The PDK used here is ASAP7 with modified .lib files: the timing, capacitance and power values were changed, while the .lef, .gds and wire RC files are unchanged. All results below are for the modified .lib, and differ from what the original PDK gives.

==> config.mk <==
export PLATFORM = asap7
export DESIGN_NAME = gain_ramp_core
export DESIGN_NICKNAME = d
export VERILOG_FILES = /design/src/rtl/gain_pkg.sv /design/src/rtl/gain_ramp_ctrl.sv /design/src/rtl/gain_ramp_core.sv
export SDC_FILE = /design/constraint.sdc
export NUM_CORES = 2
export LEC_CHECK = 0
export BUFFER_PORTS_ARGS = -buffer_cell BUFx4_ASAP7_75t_R
export CORE_UTILIZATION = 30
export CORNER = WC
export CTS_CLUSTER_SIZE = 25
export DETAILED_ROUTE_END_ITERATION = 6
export PLACE_DENSITY = 0.57
export SLEW_MARGIN = 20
export SYNTH_ARGS = -nofsm -noshare
export SYNTH_HDL_FRONTEND = slang
export SYNTH_SLANG_ARGS = --single-unit
export WC_NLDM_LIB_FILES = /design/modified/asap7sc7p5t_AO_RVT_SS_nldm_211120.lib /design/modified/asap7sc7p5t_INVBUF_RVT_SS_nldm_220122.lib /design/modified/asap7sc7p5t_OA_RVT_SS_nldm_211120.lib /design/modified/asap7sc7p5t_SIMPLE_RVT_SS_nldm_211120.lib /design/modified/asap7sc7p5t_SEQ_RVT_SS_nldm_220123.lib
==> constraint.sdc <==
# times in ps, capacitances in fF
create_clock -name clk -period 1735 [get_ports clk]
set_input_delay 347 -clock clk [delete_from_list [all_inputs] [get_ports clk]]
set_output_delay 347 -clock clk [all_outputs]
set_load 1 [all_outputs]
==> src/rtl/gain_pkg.sv <==
// gain_pkg: shared Q-format constants, ramp-state encoding and the
// fixed-point round/saturate helpers used by the gain ramp datapath.
// Helpers work on a 64-bit signed intermediate so one definition serves
// every DWIDTH/GWIDTH combination whose full product fits in 63 bits.
package gain_pkg;

    // Default Q4.12 gain format
    localparam int GAIN_FBITS_DEF  = 12;
    localparam int GAIN_GWIDTH_DEF = 16;
    localparam int GAIN_IBITS_DEF  = GAIN_GWIDTH_DEF - GAIN_FBITS_DEF;
    localparam int GAIN_UNITY      = 1 << GAIN_FBITS_DEF;

    typedef enum logic [1:0] {
        RAMP_IDLE = 2'd0,   // cur == target
        RAMP_UP   = 2'd1,   // cur <  target
        RAMP_DOWN = 2'd2    // cur >  target
    } ramp_state_e;

    // Round half up, then drop the fractional bits (arithmetic shift = floor)
    function automatic logic signed [63:0] round_fx(input logic signed [63:0] p,
                                                    input int fbits);
        logic signed [63:0] half;
        half = 64'sd1 <<< (fbits - 1);
        return (p + half) >>> fbits;
    endfunction

    function automatic logic clip_fx(input logic signed [63:0] v, input int dw);
        logic signed [63:0] hi, lo;
        hi = (64'sd1 <<< (dw - 1)) - 64'sd1;
        lo = -(64'sd1 <<< (dw - 1));
        return (v > hi) || (v < lo);
    endfunction

    function automatic logic signed [63:0] sat_fx(input logic signed [63:0] v,
                                                  input int dw);
        logic signed [63:0] hi, lo;
        hi = (64'sd1 <<< (dw - 1)) - 64'sd1;
        lo = -(64'sd1 <<< (dw - 1));
        if (v > hi) return hi;
        if (v < lo) return lo;
        return v;
    endfunction

endpackage

==> src/rtl/gain_ramp_ctrl.sv <==
// gain_ramp_ctrl: per-channel bank of current gain, target gain and step,
// with the ramp that walks current toward target by one step per processed
// sample.
//   rd_ch_i    channel of the sample being accepted; gain_o is its current gain
//   upd_i      a non-bypass sample was accepted on rd_ch_i this cycle
//   cfg_*_i    target/step load; step 0 also snaps the current gain
module gain_ramp_ctrl
    import gain_pkg::*;
#(
    parameter  int GWIDTH = GAIN_GWIDTH_DEF,
    parameter  int FBITS  = GAIN_FBITS_DEF,
    parameter  int NCH    = 4,
    parameter  int STEP_W = 12,
    localparam int CW     = (NCH > 1) ? $clog2(NCH) : 1
) (
    input  logic                     clk,
    input  logic                     rst,
    input  logic [CW-1:0]            rd_ch_i,
    input  logic                     upd_i,
    input  logic                     cfg_we_i,
    input  logic [CW-1:0]            cfg_ch_i,
    input  logic [GWIDTH-1:0]        cfg_gain_i,
    input  logic [STEP_W-1:0]        cfg_step_i,
    output logic signed [GWIDTH-1:0] gain_o
);

    // Wide enough to hold cur +/- step and target - cur without overflow
    localparam int RW = ((GWIDTH > STEP_W) ? GWIDTH : STEP_W) + 2;
    localparam logic [GWIDTH-1:0] UNITY = {{(GWIDTH-1){1'b0}}, 1'b1} << FBITS;

    logic signed [GWIDTH-1:0] cur_q [NCH];
    logic signed [GWIDTH-1:0] cur_d [NCH];
    logic signed [GWIDTH-1:0] tgt_q [NCH];
    logic signed [GWIDTH-1:0] tgt_d [NCH];
    logic [STEP_W-1:0]        stp_q [NCH];
    logic [STEP_W-1:0]        stp_d [NCH];

    function automatic ramp_state_e ramp_state(input logic signed [GWIDTH-1:0] cur,
                                               input logic signed [GWIDTH-1:0] tgt);
        if (cur == tgt) return RAMP_IDLE;
        if (cur < tgt)  return RAMP_UP;
        return RAMP_DOWN;
    endfunction

    // One ramp step, clamped at target so it never overshoots
    function automatic logic signed [GWIDTH-1:0] ramp_next(
        input logic signed [GWIDTH-1:0] cur,
        input logic signed [GWIDTH-1:0] tgt,
        input logic [STEP_W-1:0]        stp);
        logic signed [RW-1:0] c, t, s;
        c = {{(RW-GWIDTH){cur[GWIDTH-1]}}, cur};
        t = {{(RW-GWIDTH){tgt[GWIDTH-1]}}, tgt};
        s = {{(RW-STEP_W){1'b0}}, stp};
        ramp_next = cur;
        case (ramp_state(cur, tgt))
            RAMP_UP:   ramp_next = (t - c <= s) ? tgt : GWIDTH'(c + s);
            RAMP_DOWN: ramp_next = (c - t <= s) ? tgt : GWIDTH'(c - s);
            default:   ramp_next = cur;
        endcase
    endfunction

    // A config write on the same channel as an accepted sample takes priority
    // over that sample's ramp step; the sample itself already read the old gain.
    always_comb begin
        for (int c = 0; c < NCH; c++) begin
            cur_d[c] = cur_q[c];
            tgt_d[c] = tgt_q[c];
            stp_d[c] = stp_q[c];
            if (cfg_we_i && cfg_ch_i == CW'(c)) begin
                tgt_d[c] = cfg_gain_i;
                stp_d[c] = cfg_step_i;
                if (cfg_step_i == '0) cur_d[c] = cfg_gain_i;
            end else if (upd_i && rd_ch_i == CW'(c)) begin
                cur_d[c] = ramp_next(cur_q[c], tgt_q[c], stp_q[c]);
            end
        end
    end

    always_ff @(posedge clk) begin
        for (int c = 0; c < NCH; c++) begin
            if (rst) begin
                cur_q[c] <= UNITY;
                tgt_q[c] <= UNITY;
                stp_q[c] <= '0;
            end else begin
                cur_q[c] <= cur_d[c];
                tgt_q[c] <= tgt_d[c];
                stp_q[c] <= stp_d[c];
            end
        end
    end

    // Channel indices beyond NCH (non power-of-two NCH) read as unity
    always_comb begin
        gain_o = UNITY;
        for (int c = 0; c < NCH; c++)
            if (rd_ch_i == CW'(c)) gain_o = cur_q[c];
    end

endmodule

==> src/rtl/gain_ramp_core.sv <==
// gain_ramp_core: TDM per-channel gain stage with ramped gain changes.
// Two-stage pipeline: stage 1 registers the full x*g product, stage 2
// rounds half-up, saturates and presents the result. The whole pipe stalls
// when the output is held, so ordering is trivially preserved.
//   s_*      input stream (s_en=0 passes s_data through unchanged)
//   m_*      output stream
//   cfg_*    per-channel target gain / ramp step load
//   sat_flag sticky per-channel clip indicator, cleared by sat_clr
module gain_ramp_core
    import gain_pkg::*;
#(
    parameter  int DWIDTH = 16,
    parameter  int GWIDTH = GAIN_GWIDTH_DEF,
    parameter  int FBITS  = GAIN_FBITS_DEF,
    parameter  int NCH    = 4,
    parameter  int STEP_W = 12,
    localparam int CW     = (NCH > 1) ? $clog2(NCH) : 1
) (
    input  logic              clk,
    input  logic              rst,
    input  logic              s_valid,
    output logic              s_ready,
    input  logic [DWIDTH-1:0] s_data,
    input  logic [CW-1:0]     s_ch,
    input  logic              s_en,
    output logic              m_valid,
    input  logic              m_ready,
    output logic [DWIDTH-1:0] m_data,
    output logic [CW-1:0]     m_ch,
    input  logic              cfg_we,
    input  logic [CW-1:0]     cfg_ch,
    input  logic [GWIDTH-1:0] cfg_gain,
    input  logic [STEP_W-1:0] cfg_step,
    output logic [NCH-1:0]    sat_flag,
    input  logic              sat_clr
);

    localparam int PW = DWIDTH + GWIDTH;

    logic signed [GWIDTH-1:0] gain;
    logic signed [PW-1:0]     prod_d, prod_q;
    logic signed [63:0]       rnd;
    logic [DWIDTH-1:0]        y_d;
    logic                     clip;

    logic [1:0]               vld_pipe_q;   // [0] stage 1, [1] output stage
    logic [CW-1:0]            ch1_q, ch2_q;
    logic                     en1_q, clip2_q;
    logic [DWIDTH-1:0]        byp_q, data2_q;
    logic [NCH-1:0]           sat_q, sat_set;

    assign s_ready = !(m_valid && !m_ready);
    assign m_valid = vld_pipe_q[1];
    assign m_data  = data2_q;
    assign m_ch    = ch2_q;
    assign sat_flag = sat_q;

    gain_ramp_ctrl #(
        .GWIDTH (GWIDTH),
        .FBITS  (FBITS),
        .NCH    (NCH),
        .STEP_W (STEP_W)
    ) u_ctrl (
        .clk        (clk),
        .rst        (rst),
        .rd_ch_i    (s_ch),
        .upd_i      (s_valid && s_ready && s_en),
        .cfg_we_i   (cfg_we),
        .cfg_ch_i   (cfg_ch),
        .cfg_gain_i (cfg_gain),
        .cfg_step_i (cfg_step),
        .gain_o     (gain)
    );

    assign prod_d = $signed({{GWIDTH{s_data[DWIDTH-1]}}, s_data})
                  * $signed({{DWIDTH{gain[GWIDTH-1]}}, gain});

    assign rnd  = round_fx({{(64-PW){prod_q[PW-1]}}, prod_q}, FBITS);
    assign clip = en1_q && clip_fx(rnd, DWIDTH);
    assign y_d  = en1_q ? DWIDTH'(sat_fx(rnd, DWIDTH)) : byp_q;

    always_ff @(posedge clk) begin
        if (rst) begin
            vld_pipe_q <= '0;
            prod_q     <= '0;
            ch1_q      <= '0;
            en1_q      <= 1'b0;
            byp_q      <= '0;
            data2_q    <= '0;
            ch2_q      <= '0;
            clip2_q    <= 1'b0;
        end else if (s_ready) begin
            vld_pipe_q <= {vld_pipe_q[0], s_valid};
            if (s_valid) begin
                prod_q <= prod_d;
                ch1_q  <= s_ch;
                en1_q  <= s_en;
                byp_q  <= s_data;
            end
            if (vld_pipe_q[0]) begin
                data2_q <= y_d;
                ch2_q   <= ch1_q;
                clip2_q <= clip;
            end
        end
    end

    // Flag is raised as the clipped sample is handed off; set beats clear
    always_comb begin
        sat_set = '0;
        for (int c = 0; c < NCH; c++)
            sat_set[c] = m_valid && m_ready && clip2_q && (ch2_q == CW'(c));
    end

    always_ff @(posedge clk) begin
        if (rst) sat_q <= '0;
        else     sat_q <= (sat_q & ~{NCH{sat_clr}}) | sat_set;
    end

endmodule

==> asap7_excerpts/config.mk <==
# From asap7/config.mk (excerpt)
# The design's config.mk overrides what is set with ?=.
export DONT_USE_CELLS          = *x1p*_ASAP7* *xp*_ASAP7*
export DONT_USE_CELLS          += SDF* ICG*
export PLACE_DENSITY ?= 0.60
export MIN_ROUTING_LAYER       ?= M2
export MIN_CLK_ROUTING_LAYER   ?= M4
export MAX_ROUTING_LAYER       ?= M7
==> asap7_excerpts/tech.lef <==
# From asap7/lef/asap7_tech_1x_201209.lef (excerpt)
LAYER M1
  TYPE ROUTING ;
  DIRECTION VERTICAL ;
  PITCH 0.036 ;
  WIDTH 0.018 ;
END M1
LAYER M2
  TYPE ROUTING ;
  DIRECTION HORIZONTAL ;
  WIDTH 0.018 ;
  PITCH 0.045 0.036 ;
END M2
LAYER M3
  TYPE ROUTING ;
  DIRECTION VERTICAL ;
  PITCH 0.036 ;
  WIDTH 0.018 ;
END M3
LAYER M4
  TYPE ROUTING ;
  DIRECTION HORIZONTAL ;
  PITCH 0.048 ;
  WIDTH 0.024 ;
END M4
LAYER M5
  TYPE ROUTING ;
  DIRECTION VERTICAL ;
  PITCH 0.048 ;
  WIDTH 0.024 ;
END M5
LAYER M6
  TYPE ROUTING ;
  DIRECTION HORIZONTAL ;
  PITCH 0.064 ;
  WIDTH 0.032 ;
END M6
LAYER M7
  TYPE ROUTING ;
  DIRECTION VERTICAL ;
  PITCH 0.064 ;
  WIDTH 0.032 ;
  TYPE ROUTING ;
  DIRECTION VERTICAL ;
END M7
# From asap7/lef/asap7sc7p5t_28_R_1x_220121a.lef (excerpt)
SITE asap7sc7p5t
  CLASS CORE ;
  SIZE 0.054 BY 0.270 ;
END asap7sc7p5t
==> asap7_excerpts/setRC.tcl <==
# From asap7/setRC.tcl (excerpt)
# kohm/um and fF/um, for estimates until the routed wires are extracted.
set_layer_rc -layer M2 -resistance 4.62311E-02 -capacitance 1.84542E-01
set_layer_rc -layer M3 -resistance 3.63251E-02 -capacitance 1.53955E-01
set_layer_rc -layer M4 -resistance 2.03083E-02 -capacitance 1.89434E-01
set_layer_rc -layer M5 -resistance 1.93005E-02 -capacitance 1.71593E-01
set_layer_rc -layer M6 -resistance 1.18619E-02 -capacitance 1.76146E-01
set_layer_rc -layer M7 -resistance 1.25311E-02 -capacitance 1.47030E-01
set_wire_rc -signal -resistance 3.23151E-02 -capacitance 1.73323E-01
set_wire_rc -clock -resistance 5.13971E-02 -capacitance 1.44549E-01
==> asap7_excerpts/modified/cells.lib <==
/* modified .lib: these are not the original PDK's values */
/* Excerpt of the modified library that the flow read. Cells: for some kinds of gate, the type with
   the most instances after synthesis. Some cells of the worst setup path after synthesis are
   included. Some of that path's arcs have their delay table, with only the index points near the
   path's slews and loads. Where several tables fit an arc's edges, the slowest sets its delay;
   tables that set no delay on this path are left out. Further tables are examples, with their first
   few index points only. All files have the units and conditions of the first. Everything else is
   left out. */
/* /design/modified/asap7sc7p5t_AO_RVT_SS_nldm_211120.lib (modified) */
library (asap7sc7p5t_AO_RVT_SS_nldm_211120) {
  delay_model : table_lookup;
  capacitive_load_unit (1,ff);
  leakage_power_unit : "1pW";
  time_unit : "1ps";
  voltage_unit : "1V";
  nom_voltage : 0.63;
  lu_table_template (delay_template_7x7_x1) {
    variable_1 : input_net_transition;
    variable_2 : total_output_net_capacitance;
  }
  cell (AO21x1_ASAP7_75t_R) {
    area : 0.08748;
    leakage_power () {
      value : 2122.11;
    }
    pin (Y) {
      direction : output;
      function : "(A1 * A2) + (B)";
      max_capacitance : 46.08;
      timing () {
        related_pin : "B";
        timing_sense : positive_unate;
        timing_type : combinational;
        when : "(!A1 * A2)";
        cell_fall (delay_template_7x7_x1) {
          index_1 ("10, 20, 40");
          index_2 ("0.72, 1.44, 2.88");
          values ( \
            "23.1151, 26.3965, 32.0294", \
            "24.7795, 28.069, 33.702", \
            "28.1213, 31.4125, 37.0634" \
          );
        }
      }
    }
    pin (A1) {
      direction : input;
      capacitance : 0.555666;
      rise_capacitance : 0.555666;
      fall_capacitance : 0.547625;
    }
    pin (A2) {
      direction : input;
      capacitance : 0.570512;
      rise_capacitance : 0.570255;
      fall_capacitance : 0.570512;
    }
    pin (B) {
      direction : input;
      capacitance : 0.571472;
      rise_capacitance : 0.567368;
      fall_capacitance : 0.571472;
    }
  }
}
/* /design/modified/asap7sc7p5t_INVBUF_RVT_SS_nldm_220122.lib (modified) */
library (asap7sc7p5t_INVBUF_RVT_SS_nldm_211120) {
  lu_table_template (delay_template_7x7_x1) {
    variable_1 : input_net_transition;
    variable_2 : total_output_net_capacitance;
  }
  cell (BUFx2_ASAP7_75t_R) {
    area : 0.0729;
    leakage_power () {
      value : 1678.45;
    }
    pin (Y) {
      direction : output;
      function : "A";
      max_capacitance : 92.16;
    }
    pin (A) {
      direction : input;
      capacitance : 0.39507;
      rise_capacitance : 0.39507;
      fall_capacitance : 0.394973;
    }
  }
  cell (BUFx3_ASAP7_75t_R) {
    area : 0.08748;
    pin (Y) {
      direction : output;
      function : "A";
      max_capacitance : 92.16;
      timing () {
        related_pin : "A";
        timing_sense : positive_unate;
        timing_type : combinational;
        cell_fall (delay_template_7x7_x1) {
          index_1 ("5, 10, 20");
          index_2 ("5.76, 11.52");
          values ( \
            "38.9293, 50.3946", \
            "40.7776, 52.2689", \
            "45, 56.5008" \
          );
        }
      }
    }
    pin (A) {
      direction : input;
      capacitance : 0.458411;
      rise_capacitance : 0.458372;
      fall_capacitance : 0.458411;
    }
  }
  cell (INVx1_ASAP7_75t_R) {
    area : 0.04374;
    leakage_power () {
      value : 770.802;
    }
    pin (Y) {
      direction : output;
      function : "!A";
      max_capacitance : 46.08;
      timing () {
        related_pin : "A";
        timing_sense : negative_unate;
        timing_type : combinational;
        cell_rise (delay_template_7x7_x1) {
          index_1 ("20, 40, 80");
          index_2 ("0.72, 1.44, 2.88");
          values ( \
            "12.3201, 16.2233, 23.7456", \
            "16.3358, 21.7292, 29.8937", \
            "21.6512, 29.1612, 40.4384" \
          );
        }
      }
    }
    pin (A) {
      direction : input;
      capacitance : 0.463013;
      rise_capacitance : 0.463013;
      fall_capacitance : 0.46249;
    }
  }
}
/* /design/modified/asap7sc7p5t_OA_RVT_SS_nldm_211120.lib (modified) */
library (asap7sc7p5t_OA_RVT_SS_nldm_211120) {
  lu_table_template (delay_template_7x7_x1) {
    variable_1 : input_net_transition;
    variable_2 : total_output_net_capacitance;
  }
  cell (OA211x2_ASAP7_75t_R) {
    area : 0.11664;
    leakage_power () {
      value : 2424.3;
    }
    pin (Y) {
      direction : output;
      function : "(A1 * B * C) + (A2 * B * C)";
      max_capacitance : 92.16;
    }
    pin (A1) {
      direction : input;
      capacitance : 0.493245;
      rise_capacitance : 0.490559;
      fall_capacitance : 0.493245;
    }
    pin (A2) {
      direction : input;
      capacitance : 0.524729;
      rise_capacitance : 0.524729;
      fall_capacitance : 0.524239;
    }
    pin (B) {
      direction : input;
      capacitance : 0.397787;
      rise_capacitance : 0.397787;
      fall_capacitance : 0.392329;
    }
    pin (C) {
      direction : input;
      capacitance : 0.40892;
      rise_capacitance : 0.40892;
      fall_capacitance : 0.401413;
    }
  }
  cell (OA21x2_ASAP7_75t_R) {
    area : 0.10206;
    pin (Y) {
      direction : output;
      function : "(A1 * B) + (A2 * B)";
      max_capacitance : 92.16;
      timing () {
        related_pin : "A1";
        timing_sense : positive_unate;
        timing_type : combinational;
        cell_fall (delay_template_7x7_x1) {
          index_1 ("20, 40");
          index_2 ("1.44, 2.88");
          values ( \
            "41.0843, 46.551", \
            "45.973, 51.4036" \
          );
        }
      }
    }
    pin (A1) {
      direction : input;
      capacitance : 0.559175;
      rise_capacitance : 0.554081;
      fall_capacitance : 0.559175;
    }
    pin (A2) {
      direction : input;
      capacitance : 0.591787;
      rise_capacitance : 0.591787;
      fall_capacitance : 0.590938;
    }
    pin (B) {
      direction : input;
      capacitance : 0.579453;
      rise_capacitance : 0.579453;
      fall_capacitance : 0.572846;
    }
  }
}
/* /design/modified/asap7sc7p5t_SIMPLE_RVT_SS_nldm_211120.lib (modified) */
library (asap7sc7p5t_SIMPLE_RVT_SS_nldm_211120) {
  lu_table_template (delay_template_7x7_x1) {
    variable_1 : input_net_transition;
    variable_2 : total_output_net_capacitance;
  }
  power_lut_template (power_template_7x7_x1) {
    variable_1 : input_transition_time;
    variable_2 : total_output_net_capacitance;
  }
  cell (AND2x2_ASAP7_75t_R) {
    area : 0.08748;
    leakage_power () {
      value : 2823.07;
    }
    pin (Y) {
      direction : output;
      function : "(A * B)";
      max_capacitance : 92.16;
      timing () {
        related_pin : "A";
        timing_sense : positive_unate;
        timing_type : combinational;
        cell_rise (delay_template_7x7_x1) {
          index_1 ("5, 10");
          index_2 ("1.44, 2.88, 5.76");
          values ( \
            "28.6149, 34.3525, 44.4582", \
            "30.0569, 35.7917, 45.9044" \
          );
        }
      }
    }
    pin (A) {
      direction : input;
      capacitance : 0.326672;
      rise_capacitance : 0.326672;
      fall_capacitance : 0.319122;
    }
    pin (B) {
      direction : input;
      capacitance : 0.357983;
      rise_capacitance : 0.357618;
      fall_capacitance : 0.357983;
    }
  }
  cell (FAx1_ASAP7_75t_R) {
    area : 0.20412;
    leakage_power () {
      value : 2672.89;
    }
    pin (CON) {
      direction : output;
      function : "(!A * !B) + (!A * !CI) + (!B * !CI)";
      max_capacitance : 46.08;
      internal_power () {
        related_pin : "CI";
        when : "(!A * B)";
        rise_power (power_template_7x7_x1) {
          index_1 ("5, 10");
          index_2 ("0.72, 1.44, 2.88");
          values ( \
            "0.183715, 0.184369, 0.18523", \
            "0.182595, 0.183725, 0.184801" \
          );
        }
      }
    }
    pin (SN) {
      direction : output;
      function : "(A * B * !CI) + (A * !B * CI) + (!A * B * CI) + (!A * !B * !CI)";
      max_capacitance : 46.08;
    }
    pin (A) {
      direction : input;
      capacitance : 1.79912;
      rise_capacitance : 1.79912;
      fall_capacitance : 1.79559;
    }
    pin (B) {
      direction : input;
      capacitance : 1.96855;
      rise_capacitance : 1.96746;
      fall_capacitance : 1.96855;
    }
    pin (CI) {
      direction : input;
      capacitance : 1.49383;
      rise_capacitance : 1.48891;
      fall_capacitance : 1.49383;
    }
  }
  cell (MAJx2_ASAP7_75t_R) {
    area : 0.13122;
    pin (Y) {
      direction : output;
      function : "(A * B) + (A * C) + (B * C)";
      max_capacitance : 92.16;
      timing () {
        related_pin : "C";
        timing_sense : positive_unate;
        timing_type : combinational;
        when : "(!A * B)";
        cell_fall (delay_template_7x7_x1) {
          index_1 ("10, 20, 40");
          index_2 ("1.44, 2.88");
          values ( \
            "46.8581, 52.8594", \
            "50.1371, 56.1226", \
            "56.0034, 61.9782" \
          );
        }
      }
    }
    pin (A) {
      direction : input;
      capacitance : 0.594792;
      rise_capacitance : 0.594486;
      fall_capacitance : 0.594792;
    }
    pin (B) {
      direction : input;
      capacitance : 1.11947;
      rise_capacitance : 1.11048;
      fall_capacitance : 1.11947;
    }
    pin (C) {
      direction : input;
      capacitance : 0.944404;
      rise_capacitance : 0.944404;
      fall_capacitance : 0.942578;
    }
  }
  cell (NAND2x1_ASAP7_75t_R) {
    area : 0.08748;
    leakage_power () {
      value : 1458.46;
    }
    pin (Y) {
      direction : output;
      function : "(!A) + (!B)";
      max_capacitance : 46.08;
      timing () {
        related_pin : "B";
        timing_sense : negative_unate;
        timing_type : combinational;
        cell_rise (delay_template_7x7_x1) {
          index_1 ("10, 20, 40, 80");
          index_2 ("0.72, 1.44, 2.88, 5.76");
          values ( \
            "15.078, 20.4264, 30.6319, 50.6998", \
            "18.9518, 24.1053, 34.4163, 54.6021", \
            "24.9539, 31.7387, 42.3603, 62.4546", \
            "33.2349, 42.4572, 56.8355, 78.607" \
          );
        }
      }
    }
    pin (A) {
      direction : input;
      capacitance : 0.860156;
      rise_capacitance : 0.860156;
      fall_capacitance : 0.829951;
    }
    pin (B) {
      direction : input;
      capacitance : 0.859733;
      rise_capacitance : 0.859647;
      fall_capacitance : 0.859733;
    }
  }
  cell (NOR2x1_ASAP7_75t_R) {
    area : 0.08748;
    leakage_power () {
      value : 1568.93;
    }
    pin (Y) {
      direction : output;
      function : "(!A * !B)";
      max_capacitance : 46.08;
      timing () {
        related_pin : "A";
        timing_sense : negative_unate;
        timing_type : combinational;
        cell_rise (delay_template_7x7_x1) {
          index_1 ("5, 10, 20");
          index_2 ("0.72, 1.44");
          values ( \
            "15.1997, 20.2683", \
            "16.9787, 22.0849", \
            "20.0584, 25.2028" \
          );
        }
      }
    }
    pin (A) {
      direction : input;
      capacitance : 0.68635;
      rise_capacitance : 0.666557;
      fall_capacitance : 0.68635;
    }
    pin (B) {
      direction : input;
      capacitance : 0.697627;
      rise_capacitance : 0.697627;
      fall_capacitance : 0.69637;
    }
  }
  cell (OR2x2_ASAP7_75t_R) {
    area : 0.08748;
    leakage_power () {
      value : 3206.01;
    }
    pin (Y) {
      direction : output;
      function : "(A) + (B)";
      max_capacitance : 92.16;
      timing () {
        related_pin : "B";
        timing_sense : positive_unate;
        timing_type : combinational;
        cell_fall (delay_template_7x7_x1) {
          index_1 ("80, 160");
          index_2 ("1.44, 2.88");
          values ( \
            "35.1561, 38.6283", \
            "43.5263, 47.1944" \
          );
        }
      }
    }
    pin (A) {
      direction : input;
      capacitance : 0.473034;
      rise_capacitance : 0.464643;
      fall_capacitance : 0.473034;
    }
    pin (B) {
      direction : input;
      capacitance : 0.486821;
      rise_capacitance : 0.486821;
      fall_capacitance : 0.485815;
    }
  }
  cell (XNOR2x2_ASAP7_75t_R) {
    area : 0.16038;
    leakage_power () {
      value : 5707.13;
    }
    pin (Y) {
      direction : output;
      function : "(A * B) + (!A * !B)";
      max_capacitance : 92.16;
      timing () {
        related_pin : "B";
        timing_sense : positive_unate;
        timing_type : combinational;
        when : "A";
        cell_fall (delay_template_7x7_x1) {
          index_1 ("10, 20");
          index_2 ("1.44, 2.88");
          values ( \
            "31.6467, 35.9243", \
            "33.4282, 37.716" \
          );
        }
      }
      internal_power () {
        related_pin : "B";
        when : "!A";
        rise_power (power_template_7x7_x1) {
          index_1 ("5, 10");
          index_2 ("1.44, 2.88");
          values ( \
            "0.584495, 0.592834", \
            "0.579146, 0.58731" \
          );
        }
      }
    }
    pin (A) {
      direction : input;
      capacitance : 0.965344;
      rise_capacitance : 0.964473;
      fall_capacitance : 0.965344;
    }
    pin (B) {
      direction : input;
      capacitance : 0.918906;
      rise_capacitance : 0.918906;
      fall_capacitance : 0.827803;
    }
  }
}
/* /design/modified/asap7sc7p5t_SEQ_RVT_SS_nldm_220123.lib (modified) */
library (asap7sc7p5t_SEQ_RVT_SS_nldm_220123) {
  lu_table_template (delay_template_7x7) {
    variable_1 : input_net_transition;
    variable_2 : total_output_net_capacitance;
  }
  power_lut_template (passive_power_template_7x1) {
    variable_1 : input_transition_time;
  }
  cell (DFFHQNx1_ASAP7_75t_R) {
    area : 0.2916;
    leakage_power () {
      value : 2990.83;
    }
    pin (QN) {
      direction : output;
      function : "IQN";
      max_capacitance : 46.08;
      timing () {
        related_pin : "CLK";
        timing_sense : non_unate;
        timing_type : rising_edge;
        cell_rise (delay_template_7x7) {
          index_1 ("5, 10");
          index_2 ("0.72, 1.44");
          values ( \
            "70.9603, 78.8307", \
            "72.8215, 80.6866" \
          );
        }
      }
    }
    pin (CLK) {
      direction : input;
      capacitance : 0.339445;
      rise_capacitance : 0.339391;
      fall_capacitance : 0.339445;
      internal_power () {
        when : "(!D * !QN)";
        fall_power (passive_power_template_7x1) {
          index_1 ("5, 10, 20");
          values ( \
            "0.595719, 0.592943, 0.587535" \
          );
        }
      }
    }
    pin (D) {
      direction : input;
      capacitance : 0.398792;
      rise_capacitance : 0.398792;
      fall_capacitance : 0.394179;
    }
    ff (IQN,IQNN) {
      clocked_on : "CLK";
      next_state : "!D";
    }
  }
}
(results with the modified .lib)
# The excerpt's cells in the synthesized netlist
# cell n total_area_um2
set synth_cell_usage {}
lappend synth_cell_usage {INVx1 660 28.868}
lappend synth_cell_usage {AND2x2 428 37.441}
lappend synth_cell_usage {XNOR2x2 325 52.124}
lappend synth_cell_usage {BUFx2 315 22.964}
lappend synth_cell_usage {FAx1 277 56.541}
lappend synth_cell_usage {NAND2x1 277 24.232}
lappend synth_cell_usage {OA211x2 242 28.227}
lappend synth_cell_usage {DFFHQNx1 241 70.276}
lappend synth_cell_usage {AO21x1 235 20.558}
lappend synth_cell_usage {MAJx2 221 29.000}
lappend synth_cell_usage {OA21x2 164 16.738}
lappend synth_cell_usage {OR2x2 142 12.422}
lappend synth_cell_usage {NOR2x1 127 11.110}
lappend synth_cell_usage {BUFx3 36 3.149}
lappend synth_cell_usage {{other types (42)} 950 123.974}
lappend synth_cell_usage {{all cells} 4640 537.623}

# Cell delays on the worst setup path before layout
# OpenSTA, ideal clock, no wires.
dict set report synth_path_start {
  path_type {input to register}
  port_arrival_ps 347.0
}
# cell pins edges input_slew_ps output_load_fF cell_delay_ps t_out_ps
set synth_arcs {}
lappend synth_arcs {BUFx12f {A -> Y} {fall -> fall} 0.0 7.27 26.2 373.2}
lappend synth_arcs {BUFx12f {A -> Y} {fall -> fall} 16.2 5.17 31.5 404.7}
lappend synth_arcs {BUFx3 {A -> Y} {fall -> fall} 14.1 7.11 45.2 449.9}
lappend synth_arcs {BUFx2 {A -> Y} {fall -> fall} 35.4 6.02 59.3 509.2}
lappend synth_arcs {BUFx2 {A -> Y} {fall -> fall} 42.4 6.18 62.4 571.6}
lappend synth_arcs {BUFx2 {A -> Y} {fall -> fall} 43.5 5.86 61.8 633.4}
lappend synth_arcs {OA211x2 {A2 -> Y} {fall -> fall} 41.8 0.57 56.8 690.2}
lappend synth_arcs {AO21x1 {B -> Y} {fall -> fall} 20.7 0.75 25.0 715.2}
lappend synth_arcs {BUFx2 {A -> Y} {fall -> fall} 11.3 6.40 50.6 765.8}
lappend synth_arcs {BUFx2 {A -> Y} {fall -> fall} 44.4 4.17 56.8 822.6}
lappend synth_arcs {BUFx2 {A -> Y} {fall -> fall} 32.7 4.08 52.2 874.8}
lappend synth_arcs {NAND2x1 {B -> Y} {fall -> rise} 31.9 1.49 29.0 903.8}
lappend synth_arcs {{[... 11 more ...]} - - - - - -}
lappend synth_arcs {INVx1 {A -> Y} {fall -> rise} 34.8 1.49 20.6 1364.7}
lappend synth_arcs {FAx1 {CI -> SN} {rise -> fall} 24.8 2.56 129.7 1494.4}
lappend synth_arcs {OR2x2 {B -> Y} {fall -> fall} 97.4 0.94 35.8 1530.2}
lappend synth_arcs {MAJx2 {C -> Y} {fall -> fall} 11.7 2.79 53.0 1583.2}
lappend synth_arcs {MAJx2 {C -> Y} {fall -> fall} 31.1 0.94 51.3 1634.5}
lappend synth_arcs {MAJx2 {C -> Y} {fall -> fall} 21.5 1.13 49.3 1683.8}
lappend synth_arcs {OA21x2 {A1 -> Y} {fall -> fall} 21.9 0.94 39.7 1723.5}
lappend synth_arcs {MAJx2 {C -> Y} {fall -> fall} 16.0 0.94 46.8 1770.2}
lappend synth_arcs {MAJx2 {C -> Y} {fall -> fall} 21.4 0.57 47.0 1817.2}
lappend synth_arcs {OA21x2 {B -> Y} {fall -> fall} 18.8 0.83 28.8 1846.0}
lappend synth_arcs {XNOR2x2 {B -> Y} {fall -> fall} 15.7 1.11 31.7 1877.7}
lappend synth_arcs {OAI21x1 {A1 -> Y} {fall -> rise} 13.3 0.40 15.9 1893.6}
dict set report synth_path_end {
  arrival_ps 1893.6
  required_ps 1704.1
  slack_ps -189.5
}

(results with the modified .lib)
==> results.sh <==
export IMPL_power_density_nw_per_um2=2493
export IMPL_die_area_um2=1965
export IMPL_end_kind="flip-flop"
export IMPL_clock_sinks=241
export IMPL_status="complete, no violations"
export IMPL_ys_flop_type="DFFHQNx1"
export IMPL_ff_latch_area_um2=70.28
export IMPL_root_buffer="BUFx8"
export IMPL_synth_area_leader_cell="DFFHQNx1"
export IMPL_start_util_pct=30.19
export IMPL_fin_cells=4850
export IMPL_core_um2=1781
export IMPL_drt_iter0_drc=823
export IMPL_relSlewSlack_pct=25.87
export IMPL_ios=79
export IMPL_synth_top_cell_area_share_pct=13.07
export IMPL_hold_class="flip-flop to flip-flop"
export IMPL_synthTopCellsByArea="DFFHQNx1 (13%), FAx1 (11%), XNOR2x2 (9.7%)"
export IMPL_drv_slew=0
export IMPL_viasPerCell=8.261
export IMPL_hold_buffers=0
export IMPL_dieHeight_um=44.33
export IMPL_fin_hold_ws_ps=87.35
export IMPL_port_buffers=78
export IMPL_placed_cells=4813
export IMPL_vdd_drop_max_v=0.002320
export IMPL_place_congestion=0.5987
export IMPL_cap_violations=0
export IMPL_detail_route_drc_violations=0
export IMPL_worst_ep_arrival_time_ps=1722
export IMPL_postCtsSetupRepairBufs=0
export IMPL_rsz0062_at_grt="no"
export IMPL_row_count=156
export IMPL_ant_nets=0
export IMPL_grt_pass1_wl_mm=21.47
export IMPL_syn_avg_cell_area_um2=0.1159
export IMPL_place_area_um2=538.7
export IMPL_numCtsBuffers=20
export IMPL_cts_tree="done"
export IMPL_period_share_pct=91.05
export IMPL_clockBufferDepth=3
export IMPL_p_leak_nw=8432
export IMPL_antenna_cells=0
export IMPL_area_growth_pct=1.785
export IMPL_yosysSeqAreaShare_pct=13.07
export IMPL_cts_resized=0
export IMPL_wl_m3_mm=7.409
export IMPL_place_hpwl_mm=11.42
export IMPL_max_freq_mhz=633.0
export IMPL_path_max_fanout=19
export IMPL_first_global_vias=35790
export IMPL_fin_tns_setup_ps=0
export IMPL_yosys_top_cells_count="INVx1 (660), AND2x2 (428), XNOR2x2 (325), BUFx2 (315)"
export IMPL_synth_nets=4972
export IMPL_die_w_um=44.33
export IMPL_synthCells=4640
export IMPL_grt_overflow_total=0
export IMPL_required_ps=1877
export IMPL_final_net_count=4778
export IMPL_synthArstFlopShare_pct=0
export IMPL_tightest_slew_ps=237.2
export IMPL_vias=40060
export IMPL_cts_max_level=1
export IMPL_track_usage_pct=8.723
export IMPL_synth_seq_cells=241
export IMPL_multi_input_area_um2=409.4
export IMPL_finClkSkew_ps=15.69
export IMPL_syn_area_um2=537.6
export IMPL_min_period_ps=1580
export IMPL_m2_length_mm=5.701
export IMPL_drtPass1Iterations=4
export IMPL_crit_type="input pin to flip-flop"
export IMPL_path_clk_slew_ps=22
export IMPL_m4_length_mm=1.323
export IMPL_hold_viol=0
export IMPL_n_fill_cell=8258
export IMPL_finalSetupViolCount=0
export IMPL_wl_per_cell_um=3.025
export IMPL_startpoint_type="input pin"
export IMPL_design_area_um2=547.2
export IMPL_grt_max_degree=83
export IMPL_yosysWarnings=1
export IMPL_clkLatencyLatePin_ps=156
export IMPL_drive_gt1_share_pct=43.73
export IMPL_final_util_pct=30.73
export IMPL_ys_types=56
export IMPL_synthMostInstantiatedCell="INVx1"
export IMPL_drt_wl_total_mm=14.67
[routing by layer]
layer  share of wire [%]  vias to the layer above  GRT usage [%]
M5                   1.6                        0          1.006
M7                     0                        -              0
M6                     0                        0              0
M2                    39                    23310          20.97
M1                     -                    14350              -
M3                    50                     2253          18.48
M4                   9.0                      146          1.665
[state kept, by name, summed over array words and instances (netlist names)]
register / cells
ch1_q: 2
m_ch: 2
sat_flag: 4
prod_q: 21
u_ctrl.stp_q: 48
clip2_q: 1
byp_q: 16
en1_q: 1
vld_pipe_q: 2
m_data: 16
u_ctrl.cur_q: 64
u_ctrl.tgt_q: 64
[logic make-up after synthesis]
kind of cell,count (synthesis),synth area share [%]
AND/OR/NAND/NOR,1367,23.22
buffers and inverters,1035,10.79
XOR/XNOR,473,14.12
AO/OA/AOI/OAI,1026,22.88
adder cells (fa/ha/maj),498,15.91
flip-flops,241,13.07
[critical path, cell delays in order]
cell and delay [ps]:
BUFx4 67, BUFx6f 60, AND2x2 37, AO211x2 32
NAND2x1 24, BUFx6f 46, AND2x2 41, FAx1 89
INVx1 22, FAx1 62, INVx1 22, FAx1 62
INVx1 22, FAx1 83, INVx1 31, FAx1 61
INVx1 25, FAx1 167, AND2x2 62, AO21x1 27
MAJx2 46, MAJx2 51, OA21x2 40, OA31x2 53
OA211x2 60, AND2x2 35, OA21x2 36
[through the flow]
stage / worst slack, ps / power (mW)
2_1_floorplan: -25.36 / 1.156
3_3_place_gp: 19.81 / 1.245
3_5_place_dp: 5.716 / 1.248
4_1_cts: 171.1 / 1.368
5_1_grt: 107.0 / 1.411
6_report: 155.3 / 1.364
[layout by cell type, fill, tap and decap left out, drive strengths merged, types with 27 or more instances in the layout]
cell,synthesis,final
INV,669,676
AND2,429,429
XNOR2,328,328
NAND2,282,282
FA,277,277
OA211,242,242
DFFHQN,241,241
AO21,236,236
MAJ,221,221
BUF,366,176
OA21,164,164
XOR2,145,145
OR2,142,142
AND3,130,130
NOR2,128,128
OR3,109,109
AOI21,63,63
AND4,52,52
OAI21,46,46
AO22,45,45
AO221,39,39
OR4,38,38
AO32,33,33
AOI211,27,27
[final cells by class]
type                            count  share of cell area, %
Inverter                          669                  5.387
Multi-Input combinational cell   3364                  74.81
Tap cell                          391                  2.084
Clock inverter                      9                 0.2371
Timing Repair Buffer              150                  3.373
Clock buffer                       26                  1.263
Sequential cell                   241                  12.84
[path summary, 6_finish.rpt]
check                          start            end  slack (ps)  cells after the start
setup / recovery             s_ch[0]     prod_q[31]         155                     27
hold / removal         vld_pipe_q[0]  vld_pipe_q[1]          87                      1
setup reg to reg  u_ctrl.cur_q[1][5]     prod_q[31]         288                     25
hold reg to reg        vld_pipe_q[0]  vld_pipe_q[1]          87                      1
[report_power, final]
part / switching [mW] / internal [mW]
sequential: 0.0167 / 0.194
combinational: 0.413 / 0.608
clock: 0.0495 / 0.0737
No activity file was read; power rests on OpenSTA's default activity.
